<file path="src/rtl/serial_adder_pkg.sv">
// Shared state encoding and default width for the bit-serial adder.
package serial_adder_pkg;

    localparam int DEFAULT_WIDTH = 8;

    typedef enum logic [1:0] {
        ST_IDLE  = 2'd0,
        ST_SHIFT = 2'd1,
        ST_DONE  = 2'd2
    } state_t;

endpackage

</file>
<file path="src/rtl/full_adder_1b.sv">
// Single-bit full adder; the only arithmetic cell in the serial adder's carry loop.
module full_adder_1b (
    input  logic a,
    input  logic b,
    input  logic cin,
    output logic s,
    output logic cout
);

    assign s    = a ^ b ^ cin;
    assign cout = (a & b) | (a & cin) | (b & cin);

endmodule

</file>
<file path="src/rtl/serial_adder_fsm.sv">
// Bit-serial WIDTH-bit adder, LSB first, one bit per clock through full_adder_1b.
// Define SERIAL_ADDER_SUB_MODE_EN to add the `sub` port (A - B in two's complement).
module serial_adder_fsm
    import serial_adder_pkg::*;
#(
    parameter int WIDTH = DEFAULT_WIDTH
) (
    input  logic             clk,
    input  logic             rst,
    input  logic             start,
    input  logic [WIDTH-1:0] A,
    input  logic [WIDTH-1:0] B,
    input  logic             Cin,
`ifdef SERIAL_ADDER_SUB_MODE_EN
    input  logic             sub,
`endif
    output logic             busy,
    output logic             done,
    output logic [WIDTH-1:0] Sum,
    output logic             Cout,
    output state_t           state_dbg
);

    // Handshake: start is a request taken only while busy is low (IDLE); once taken,
    // the block ignores start until it returns to IDLE. done pulses for exactly one
    // cycle and Sum/Cout stay valid from that cycle until the next accepted start.

    localparam int CW = (WIDTH > 1) ? $clog2(WIDTH) : 1;
    localparam logic [CW-1:0] LAST = CW'(WIDTH - 1);

    state_t            state, state_nxt;
    logic [WIDTH-1:0]  opa, opb;
    logic              carry;
    logic [CW-1:0]     count;
    logic              fa_s, fa_cout;
    logic [WIDTH-1:0]  b_load;
    logic              carry_load;

`ifdef SERIAL_ADDER_SUB_MODE_EN
    // Subtraction is A + ~B + 1, so Cin is overridden rather than combined.
    assign b_load     = sub ? ~B : B;
    assign carry_load = sub ? 1'b1 : Cin;
`else
    assign b_load     = B;
    assign carry_load = Cin;
`endif

    full_adder_1b u_fa (
        .a    (opa[0]),
        .b    (opb[0]),
        .cin  (carry),
        .s    (fa_s),
        .cout (fa_cout)
    );

    always_ff @(posedge clk or posedge rst) begin
        if (rst) begin
            state <= ST_IDLE;
        end else begin
            state <= state_nxt;
        end
    end

    always_comb begin
        state_nxt = state;
        busy      = 1'b0;
        done      = 1'b0;
        case (state)
            ST_IDLE: begin
                if (start) begin
                    state_nxt = ST_SHIFT;
                end
            end
            ST_SHIFT: begin
                busy = 1'b1;
                if (count == LAST) begin
                    state_nxt = ST_DONE;
                end
            end
            ST_DONE: begin
                busy      = 1'b1;
                done      = 1'b1;
                state_nxt = ST_IDLE;
            end
            default: begin
                state_nxt = ST_IDLE;
            end
        endcase
    end

    always_ff @(posedge clk or posedge rst) begin
        if (rst) begin
            opa   <= '0;
            opb   <= '0;
            carry <= 1'b0;
            count <= '0;
            Sum   <= '0;
            Cout  <= 1'b0;
        end else begin
            case (state)
                ST_IDLE: begin
                    // Sum/Cout deliberately survive acceptance; they only shift in SHIFT.
                    if (start) begin
                        opa   <= A;
                        opb   <= b_load;
                        carry <= carry_load;
                        count <= '0;
                    end
                end
                ST_SHIFT: begin
                    opa   <= opa >> 1;
                    opb   <= opb >> 1;
                    carry <= fa_cout;
                    Sum   <= {fa_s, Sum[WIDTH-1:1]};
                    count <= count + CW'(1);
                    if (count == LAST) begin
                        Cout <= fa_cout;
                    end
                end
                default: ;
            endcase
        end
    end

    assign state_dbg = state;

endmodule

</file>
<file path="config.mk">
export PLATFORM = asap7
export DESIGN_NAME = serial_adder_fsm
export DESIGN_NICKNAME = d
export VERILOG_FILES = /design/src/rtl/serial_adder_pkg.sv /design/src/rtl/full_adder_1b.sv /design/src/rtl/serial_adder_fsm.sv
export SDC_FILE = /design/constraint.sdc
export NUM_CORES = 1
export LEC_CHECK = 0
export BUFFER_PORTS_ARGS = -buffer_cell BUFx4_ASAP7_75t_R
export CAP_MARGIN = 20
export CORE_ASPECT_RATIO = 2
export CORE_MARGIN = 3
export CORE_UTILIZATION = 40
export CORNER = WC
export DETAILED_ROUTE_END_ITERATION = 8
export SLEW_MARGIN = 10
export SYNTH_ARGS = -nofsm -noshare
export SYNTH_HDL_FRONTEND = slang
export SYNTH_SLANG_ARGS = --single-unit
</file>
<file path="constraint.sdc">
# times in ps, capacitances in fF
create_clock -name clk -period 350 [get_ports clk]
set_input_delay 35 -clock clk [delete_from_list [all_inputs] [get_ports clk]]
set_output_delay 35 -clock clk [all_outputs]
set_load 2 [all_outputs]
</file>
==> results by group, run 1 <==
Outcome
  – Status: finished with violations
  – Failing checks: negative setup slack

Clock network
  – CTS tree: done
  – Clock sink count: 31
  – Worst-Skew Late Latency: roughly 77 ps
  – Clock transition at path regs: between 40 and 50 ps
  – CTS Buf Count: 5
  – CTS Buffer Depth: 2
  – CTS root buf: BUFx2
  – CTS H-Tree Depth: 2

Synthesis
  – Compound-Gate Fraction of Synth Area: between 20% and 30%
  – Yosys reg bits: 31
  – Avg Inst Size Synth: about 0.15 um^2
  – Yosys cell types: 25
  – Warnings from Yosys: 1
  – Post-synthesis adder-cell area fraction: less than 1%
  – XOR/XNOR Fraction of Synth Area: 0%
  – Synthesized cell area: approximately 24 um^2
  – Mapped Cells: between 150 and 200
  – Largest family of logic cells by synthesized area: compound AO/OA/AOI/OAI gates
  – Register area share after synthesis: between 50% and 60%
  – Simple-gate area share of the yosys netlist: between 10% and 20%

Cells and area
  – Fillers: roughly 330
  – Share of post-route cells with drive strength above 1: between 30% and 40%
  – Reg area: ~12 um^2
  – Antenna cells: 0
  – Area delta synth->final: 36.7%
  – Commonest non-fill, non-tap cells in the layout: DFFASRHQNx1 (31), TIEHIx1 (31), INVx1 (30)
  – Footprint of the multi-input gates: ~9.3 um^2
  – Post-route cell area: around 32 um^2
  – Final #Nets: 261

Place
  – Setup WS pre-CTS: -4.97 ps
  – DP HPWL: ~400 um
  – Port Buffers: 32
  – Placed Instance Area: between 20 and 30 um^2
  – Routability cong.: about 0.49

Critical path
  – Startpoint types: flip-flop
  – CP max FO: 3
  – Crit path kind: reg2out
  – CP Data Arrival Time: between 300 and 400 ps
  – Worst reg2reg path startpoint: state_dbg[0]
  – CP max-delay cell: DFFASRHQNx1
  – Worst flop-to-flop path endpoint: opb[5]
  – Buf/Inv on CP: 3
  – CP required: about 320 ps
  – Worst path cell trace: BUFx3 > INVx8 > AND2x6 > OR2x2 > BUFx6f
  – CP delay by family, top: flip-flops
  – Beginning of the critical path: state_dbg[0]
  – Levels on crit path: 5
  – Worst Setup EP: busy
  – R2R cell count: 6
  – CP endpoint kind: output pin
  – Reg-to-reg setup timing slack: -13 ps
  – CP max stage delay: around 110 ps

Die
  – Die height: between 15 and 20 um
  – Die area: 192 um^2
  – Initial Util: a little over two fifths
  – Die W: about 11 um
  – IO Pins: 33
  – CORE AREA: between 50 and 60 um^2
  – Row count: 39

GRT
  – Global-route wire length before repair: 894 um
  – Pin count of the biggest net entering global routing: 32
  – Number of global-route vias before repair: ~1.7k
  – Gr usage total: 3.66%
  – GR Overflow Total: 0

Pwr
  – Pwr Density: 16,100 nW/um^2
  – Peak VDD IR: 7050 uV
  – Leak Pwr: 0.308 uW
  – Total power: slightly above 500 uW

STA
  – Endpoints failing setup: 18
  – RSZ-0062 raised after global routing: true
  – Min Clock Period, post-route: roughly 370 ps
  – Slew headroom: approximately a third
  – Worst slew pin tran: between 200 and 250 ps
  – Fmax: ~2700 MHz
  – Clk_skew: around 7.3 ps
  – Fin. max-slew vios: 0
  – Fin. Hold Viols: 0
  – Period Utilization, post-route: 107%
  – Final WS setup: -23.2 ps

Routing
  – Top Layer Used: M5
  – WL M3: roughly 280 um
  – DRC: 0
  – Wl on M2: 193 um
  – WL final: roughly 570 um
  – First-pass DRT Iterations: 3
  – Via/cell ratio: roughly 5.4
  – Routed length per placed instance: between 1.5 and 2 um
  – DR iter-0 viols: between 40 and 50
  – M4 Routed Length: approximately 52 um
  – Antenna Violating Nets Remaining: 0
  – Vias: about 1.7k

Flow run
  – Max cap viols: 0

Hold path
  – Tightest Hold Check Type: in2async
[cell type report]
| class | count | area share (%) |
|---|---|---|
| sequential | 31 | 36.6 |
| multi-input combinational | 88 | 28.9 |
| timing repair buffer | 50 | 15.7 |
| tap | 78 | 7.08 |
| inverter | 33 | 5.08 |
| tie | 31 | 4.22 |
| clock buffer | 8 | 2.45 |
[cells by family (layout without fill, tap and decap cells)]
family	count (synthesis)	count (layout)
other	1	31
AO/OA/AOI/OAI	52	54
adder cells (fa/ha/maj)	1	1
AND/OR/NAND/NOR	32	33
buffers and inverters	44	91
flip-flops	31	31
[worst reg2reg max path: stages, from the launching register on]
cell and delay, ps:
DFFASRHQNx1 108, BUFx3 46, INVx8 12, AND2x6 33, BUFx2 49, OA211x2 65, AOI21x1 20
[through the flow]
step | hold WS [ps] | util, % | std cells | TNS, ps
3_3_place_gp | 83.2 | 52.9 | 296 | -1.34
5_1_grt | 9.42 | 57.1 | 319 | -383
6_report | 9.80 | 57.1 | 319 | -192
3_5_place_dp | 82.3 | 52.9 | 296 | -4.97
2_1_floorplan | 44.4 | - | 191 | 0
4_1_cts | 11.4 | 56.9 | 319 | -117
[worst min-delay path by stage]
stage               slack (ps)   start     end
global placement            83  opb[3]  opb[3]
floorplan                   44    A[7]  opa[7]
detailed placement          82    B[7]  opb[7]
CTS                         11     rst  opb[1]
global route                 9     rst  Sum[0]
finish                      10     rst  opb[1]
[report_power, final]
part,leakage [uW],total (uW),switching [uW],internal (uW)
registers,0.0763,167,26.0,141
logic,0.219,292,131,161
clock network,0.0123,56.8,28.3,28.5
[per-layer routing]
metal | vias up | GRT usage, %
M7 | - | 0
M6 | 0 | 0
M5 | 0 | 2.17
M4 | 19 | 2.00
M3 | 69 | 7.44
M2 | 977 | 6.33
M1 | 662 | -
[synth_stat cells, drive strengths merged]
| cell type | n | area [um^2] |
|---|---|---|
| NAND2 | 3 | 0.262 |
| NOR2 | 1 | 0.0875 |
| OR4 | 1 | 0.102 |
| BUF | 11 | 1.21 |
| AND3 | 1 | 0.0875 |
| OA211 | 15 | 1.75 |
| INV | 33 | 1.57 |
| FA | 1 | 0.204 |
| OR2 | 1 | 0.0875 |
| OA21 | 13 | 1.33 |
| OAI21 | 4 | 0.467 |
| AND2 | 2 | 0.233 |
| DFFASRHQN | 31 | 11.8 |
| AO21 | 2 | 0.175 |
| AOI21 | 16 | 1.87 |
| OR3 | 23 | 2.01 |
| AO22 | 2 | 0.262 |
| TIEHI | 1 | 0.0437 |
[flip-flops by register name, indices dropped and copies added, names as in the netlist]
register   flops
Sum            8
opa            8
opb            8
count          3
state_dbg      2
Cout           1
carry          1
[what timing repair did]
item | 4_1_cts | 5_1_grt
gates cloned | 4 | 0
setup buffers | 10 | 0
gates resized for setup | 15 | 4
hold buffers | 2 | 0
endpoints found under the setup margin | 17 | 21
endpoints found under the hold margin | 2 | 0
pin swaps | 3 | 1
(Power assumes the default switching activity.)
==> run 2: changes to the inputs <==
--- a/config.mk
+++ b/config.mk
@@ -12,6 +12,7 @@
 export CORE_UTILIZATION = 40
 export CORNER = WC
 export DETAILED_ROUTE_END_ITERATION = 8
+export PLACE_DENSITY = 0.69
 export SLEW_MARGIN = 10
 export SYNTH_ARGS = -nofsm -noshare
 export SYNTH_HDL_FRONTEND = slang
==> results by group, run 2 (synthesis gave the netlist of run 1 again) <==
Outcome
  – Failing checks: negative setup slack
  – Status: finished with violations

GRT
  – Global-route wire length before repair: 839 um (-6.2%)
  – Number of global-route vias before repair: 1,666 (-1.5%)
  – Gr usage total: 3.39% (-0.27 points)
  – GR Overflow Total: 0 (unchanged)
  – Pin count of the biggest net entering global routing: 32 (unchanged)

Routing
  – DRC: 0 (unchanged)
  – Antenna Violating Nets Remaining: 0 (unchanged)
  – Vias: 1,779 (+3.0%)
  – WL final: 539 um (-5.6%)
  – Routed length per placed instance: 1.69 um (-5.6%)
  – DR iter-0 viols: 32 (-22%)
  – First-pass DRT Iterations: 3 (unchanged)
  – Via/cell ratio: 5.58 (+3.0%)

Cells and area
  – Final #Nets: 262 (+0.38%)
  – Finished Layout Cells: 319 (unchanged)
  – Share of post-route cells with drive strength above 1: 39.4% (unchanged)
  – Antenna cells: 0 (unchanged)
  – Area delta synth->final: 36.1%
  – Commonest non-fill, non-tap cells in the layout: DFFASRHQNx1 (31), TIEHIx1 (31), INVx1 (30), BUFx4 (30), OR3x1 (23)
  – Regs by FF count: Sum x8, opa x8, opb x8

Critical path
  – CP Data Arrival Time: 328 ps (-10 ps)
  – Crit path kind: reg2out
  – CP max FO: 6 (+3)
  – Worst flop-to-flop path endpoint: Sum[7]
  – Worst reg2reg path startpoint: state_dbg[0]
  – Beginning of the critical path: state_dbg[0]
  – CP required: 315 ps (about the same)
  – R2R cell count: 7 (+1)
  – Startpoint types: flip-flop
  – Reg-to-reg setup timing slack: -6 ps (+7 ps)
  – Worst Setup EP: busy
  – CP endpoint kind: output pin

Pwr
  – Peak VDD IR: 8050 uV (+14%)
  – Switching Share: 35.7% (-0.29 points)
  – Clk pwr share: 10.8% (-0.2 points)
  – Register share of total power: 32.5% (about the same)
  – Switch Pwr: 182 uW (-1.7%)
  – Pwr Density: 16,000 nW/um^2 (-0.47%)
  – Combinational share of power: 56.7% (about the same)
  – Int Pwr: 329 uW (-0.46%)
  – Total power: 512 uW (-0.92%)
  – Leak Pwr: 0.302 uW (-1.9%)

Clock network
  – CTS root buf: BUFx2
  – CTS H-Tree Depth: 2 (unchanged)
  – CTS Buffer Depth: 2 (unchanged)
  – Worst-Skew Late Latency: 75 ps (-2 ps)
  – CTS Buf Count: 5 (unchanged)
  – CTS tree: done
  – Clock transition at path regs: 45 ps (-2 ps)
  – Clock sink count: 31 (unchanged)

Place
  – DP HPWL: 386 um (-2.8%)
  – Port Buffers: 32 (unchanged)
  – Cell Count Post-Placement: 296 (unchanged)
  – Routability cong.: 0.470 (-3.5%)

Die
  – Die height: 16.8 um (unchanged)
  – CORE AREA: 56.3 um^2 (unchanged)
  – Row count: 39 (unchanged)
  – Die W: 11.4 um (unchanged)
  – Die area: 192 um^2 (unchanged)
  – IO Pins: 33 (unchanged)
  – Initial Util: 41.8% (unchanged)

STA
  – Clk_skew: 6.53 ps (-0.775 ps)
  – Fin. max-slew vios: 0 (unchanged)
  – Min Clock Period, post-route: 363 ps (-10.0 ps)
  – RSZ-0062 raised after global routing: true
  – Slew headroom: 34.3% (+0.46 points)
  – Fin. Hold Viols: 0 (unchanged)
  – Final WS setup: -13.2 ps (+10.0 ps)
  – Worst slew pin tran: 210 ps (-1.46 ps)
  – Fmax: 2750 MHz (+2.8%)
  – Period Utilization, post-route: 104% (-2.9 points)
  – Endpoints failing setup: 5 (-13)
  – Setup TNS: -21.3 ps (+171 ps)

Hold path
  – Tightest Hold Check Type: in2async

Flow run
  – Max cap viols: 0 (unchanged)
## run 2: layer usage
layer | track usage, % | wire length [um]
M3 | 6.98 | 277
M6 | 0 | 0
M2 | 5.96 | 169
M4 | 1.58 | 50
M7 | 0 | 0
M5 | 2.02 | 41
## run 2: stage by stage
stage	utilization (%)	instance area [um^2]	setup slack (ps)	hold slack, ps
6_report	56.8	32.0	-13.2	16.2
5_1_grt	56.8	32.0	-27.2	16.1
4_1_cts	55.7	31.3	-22.4	15.3
3_5_place_dp	52.8	29.7	11.2	83.5
3_3_place_gp	52.8	29.7	14.7	82.7
2_1_floorplan	-	24.8	13.1	44.4
## run 2: cell type report
| class | count | area, um^2 |
|---|---|---|
| fillers | 316 | 24.3 |
| flip-flops and latches | 31 | 11.8 |
| multi-input cells | 86 | 9.05 |
| repair buffers | 52 | 5.15 |
| well taps | 78 | 2.27 |
| inverters | 33 | 1.60 |
| tie cells | 31 | 1.36 |
| clock buffers | 7 | 0.744 |
| repair inverters | 1 | 0.0583 |
## run 2: power groups by stage
stage | sequential [uW] | clock (uW) | combinational (uW)
global placement | 168 | 0 | 267
floorplan | 165 | 0 | 229
CTS | 167 | 56.0 | 283
detailed placement | 169 | 0 | 269
global route | 169 | 59.1 | 305
finish | 166 | 55.3 | 290
## run 2: worst min-delay path by stage
| stage | cells past startpoint | endpoint | start |
|---|---|---|---|
| after floorplan | 1 | opa[7] | A[7] |
| after global placement | 1 | opa[4] | opa[4] |
| after detailed placement | 1 | opa[5] | opa[5] |
| after CTS | 2 | opb[5] | rst |
| after global routing | 4 | opa[5] | A[5] |
| final | 2 | opb[3] | rst |
## run 2: timing repair
item | 4_1_cts | 5_1_grt
setup buffers | 5 | 7
resized for setup | 10 | 6
hold buffers | 2 | 0
gates cloned | 2 | 0
hold endpoints to repair | 2 | 0
pin swaps | 2 | 2
setup endpoints to repair | 2 | 26
## run 2: worst max-delay path, stage by stage, from the launching register on
cell	delay [ps]
DFFASRHQNx1	106
BUFx6f	39
INVx8	12
AND2x6	33
OR2x2	37
BUFx6f	27
==> run 3: changes to the inputs <==
--- a/config.mk
+++ b/config.mk
@@ -5,14 +5,15 @@
 export SDC_FILE = /design/constraint.sdc
 export NUM_CORES = 1
 export LEC_CHECK = 0
+export ABC_AREA = 1
 export BUFFER_PORTS_ARGS = -buffer_cell BUFx4_ASAP7_75t_R
 export CAP_MARGIN = 20
 export CORE_ASPECT_RATIO = 2
 export CORE_MARGIN = 3
-export CORE_UTILIZATION = 40
+export CORE_UTILIZATION = 53
 export CORNER = WC
 export DETAILED_ROUTE_END_ITERATION = 8
-export PLACE_DENSITY = 0.69
+export PLACE_DENSITY = 0.83
 export SLEW_MARGIN = 10
 export SYNTH_ARGS = -nofsm -noshare
 export SYNTH_HDL_FRONTEND = slang
==> results by group, run 3 <==
Critical path
  – CP endpoint kind: output pin
  – Startpoint types: flip-flop
  – CP Data Arrival Time: 325 ps (-3 ps)
  – CP max FO: 4 (-2)
  – Crit path kind: reg2out
  – CP required: 315 ps (about the same)

Synthesis
  – Synth top area share: 41.4% (-8.6 points)
  – Yosys cell types: 25 (unchanged)
  – Register area share after synthesis: 41.4% (-8.6 points)
  – Most frequent cell after synthesis: INVx1
  – Synthesized cell area: 28.4 um^2 (+21%)
  – Mapped Cells: 199 (+24%)
  – Top post-synthesis cells by area: DFFASRHQNx1 (41%), NOR3x1 (9.0%), OAI21x1 (7.8%)
  – Ys flop type: DFFASRHQNx1
  – Warnings from Yosys: 1 (unchanged)
  – Ys async rst share: 100% (unchanged)
  – Avg Inst Size Synth: 0.143 um^2 (-2.2%)
  – Yosys reg bits: 31 (unchanged)
  – Most instantiated cells after synthesis: INVx1 (36), DFFASRHQNx1 (31), OAI21x1 (19)
  – Post-synth top area cell: DFFASRHQNx1

Routing
  – First-pass DRT Iterations: 2 (-1)
  – Antenna Violating Nets Remaining: 0 (unchanged)
  – DR iter-0 viols: 32 (unchanged)
  – Vias: 1,815 (+2.0%)
  – Via/cell ratio: 5.10 (-8.6%)
  – DRC: 0 (unchanged)
  – Routed length per placed instance: 1.54 um (-8.9%)
  – WL final: 548 um (+1.7%)

STA
  – Fmax: 2780 MHz (+0.82%)
  – Fin. Hold Viols: 0 (unchanged)
  – Setup TNS: -38.5 ps (-17.2 ps)
  – Min Clock Period, post-route: 360 ps (-2.97 ps)
  – Slew headroom: 36.3% (+2.0 points)
  – Period Utilization, post-route: 103% (-0.85 points)
  – Endpoints failing setup: 12 (+7)
  – RSZ-0062 raised after global routing: true
  – Fin. max-slew vios: 0 (unchanged)
  – Worst slew pin tran: 204 ps (-6.54 ps)
  – Final WS setup: -10.2 ps (+2.97 ps)
  – Clk_skew: 5.87 ps (-0.652 ps)

GRT
  – Global-route wire length before repair: 868 um (+3.5%)
  – GR Layer Usage M2: 6.63% (+0.67 points)
  – GR Util M4: 2.11% (+0.53 points)
  – Gr usage total: 3.67% (+0.29 points)
  – M3 Usage GRT: 7.51% (+0.53 points)
  – Pin count of the biggest net entering global routing: 32 (unchanged)
  – Number of global-route vias before repair: 1,801 (+8.1%)
  – GR peak layer: M3
  – GR Overflow Total: 0 (unchanged)

Cells and area
  – Regs by FF count: Sum x8, opa x8, opb x8
  – Post-route cell area: 37.3 um^2 (+17%)
  – Reg area: 11.8 um^2 (unchanged)
  – Share of post-route cells with drive strength above 1: 34.8% (-4.7 points)
  – Fillers: 260 (-18%)
  – Final #Nets: 304 (+16%)
  – Area delta synth->final: 31.4%
  – Antenna cells: 0 (unchanged)
  – Commonest non-fill, non-tap cells in the layout: INVx1 (34), DFFASRHQNx1 (31), TIEHIx1 (31)
  – Most common cell after layout, fill and taps aside: INVx1
  – Footprint of the multi-input gates: 13.6 um^2 (+50%)

Clock network
  – CTS root buf: BUFx2
  – CTS Buffer Depth: 2 (unchanged)
  – CTS H-Tree Depth: 2 (unchanged)
  – CTS Buf Count: 5 (unchanged)
  – CTS tree: done
  – Worst-Skew Late Latency: 72 ps (-2 ps)
  – Clock sink count: 31 (unchanged)
  – Clock transition at path regs: 41 ps (-3 ps)

Place
  – Routability cong.: 0.475 (+0.96%)
  – DP HPWL: 421 um (+9.1%)
  – Port Buffers: 32 (unchanged)
  – Placed Instance Area: 34.8 um^2 (+17%)

Die
  – Die height: 16.4 um (-2.9%)
  – Die area: 183 um^2 (-5.0%)
  – CORE AREA: 51.2 um^2 (-9.0%)
  – IO Pins: 33 (unchanged)
  – Initial Util: 55.4% (+14 points)
  – Row count: 37 (-5.1%)
  – Die W: 11.2 um (-2.1%)

Hold path
  – Tightest Hold Check Type: in2async

Outcome
  – Failing checks: negative setup slack
  – Status: finished with violations

Pwr
  – Peak VDD IR: 8130 uV (+1.0%)
  – Pwr Density: 13,400 nW/um^2 (-16%)
  – Leak Pwr: 0.398 uW (+32%)

Flow run
  – Max cap viols: 0 (unchanged)
==> run 3: cell types whose count changed in the layout (fill, tap and decap cells not counted), moves of 3 or more <==
cell | before | now
OR2x2 | 1 | 13
OA21x2 | 14 | 1
NAND2x2 | 0 | 13
BUFx2 | 14 | 20
OAI21x1 | 4 | 19
AO21x1 | 2 | 8
NOR3x1 | 0 | 16
BUFx6f | 4 | 7
BUFx3 | 7 | 4
NOR2x1 | 1 | 11
NAND2x1 | 3 | 14
INVx1 | 30 | 34
OR3x1 | 23 | 1
OA211x2 | 15 | 0
==> run 3: cell families (layout without fill, tap and decap cells) <==
kind of cell | count (synthesis) | in the layout | synth area share [%]
AND/OR/NAND/NOR | 70 | 70 | 28.0
buffers and inverters | 50 | 103 | 11.5
AO/OA/AOI/OAI | 45 | 45 | 17.7
flip-flops | 31 | 31 | 41.4
adder cells (fa/ha/maj) | 1 | 1 | 0.718
other | 1 | 31 | 0.154
XOR/XNOR | 1 | 1 | 0.564
==> run 3: final cells by class <==
cell class / count / area share (%)
Timing Repair Buffer: 58 / 16.4
Clock buffer: 6 / 1.17
Tap cell: 74 / 5.78
Sequential cell: 31 / 31.5
Tie cell: 31 / 3.63
Multi-Input combinational cell: 117 / 36.4
Inverter: 39 / 5.23
==> run 3: worst paths after layout <==
kind / start / endpoint / slack (ps) / cells past startpoint
worst min register to register: count[1] / count[1] / 102 / 1
worst max register to register: state_dbg[1] / opa[0] / -5 / 6
worst max-delay path: state_dbg[1] / busy / -10 / 4
min in group clk: B[2] / opb[2] / 21 / 5
worst min-delay path: rst / Sum[6] / 17 / 2
max in group asynchronous: rst / opa[4] / 282 / 2
==> run 3: per-stage QoR <==
stage	setup slack [ps]	hold slack [ps]	std cells	util (%)	power, uW
detailed placement	15.8	79.9	336	67.9	441
floorplan	27.1	39.5	229	-	394
global placement	21.6	79.7	336	67.9	437
global route	-25.8	14.7	356	72.9	523
CTS	-11.8	18.4	347	70.4	488
finish	-10.2	16.7	356	72.9	500
==> run 3: worst max-delay path, cell delays in order (launching register included) <==
cell and delay [ps]:
DFFASRHQNx1 122, BUFx3 48, NOR2x2 18, OR2x2 38, BUFx6f 27
==> run 3: routing by layer <==
| metal | share of wire [%] | wire length, um |
|---|---|---|
| M2 | 32 | 173 |
| M3 | 52 | 283 |
| M4 | 11 | 58 |
| M5 | 5.8 | 32 |
| M6 | 0 | 0 |
| M7 | 0 | 0 |
==> run 3: power breakdown <==
part | total (uW) | switching [uW] | internal (uW)
sequential | 155 | 26.4 | 129
clock | 38.1 | 24.5 | 13.6
combinational | 307 | 167 | 140
==> run 3: repair_timing <==
item	4_1_cts	5_1_grt
pin swaps	3	1
endpoints found under the setup margin	4	21
hold endpoints to repair	2	0
gates resized for setup	13	18
gates cloned	0	2
setup buffers	3	7
hold buffers	2	0
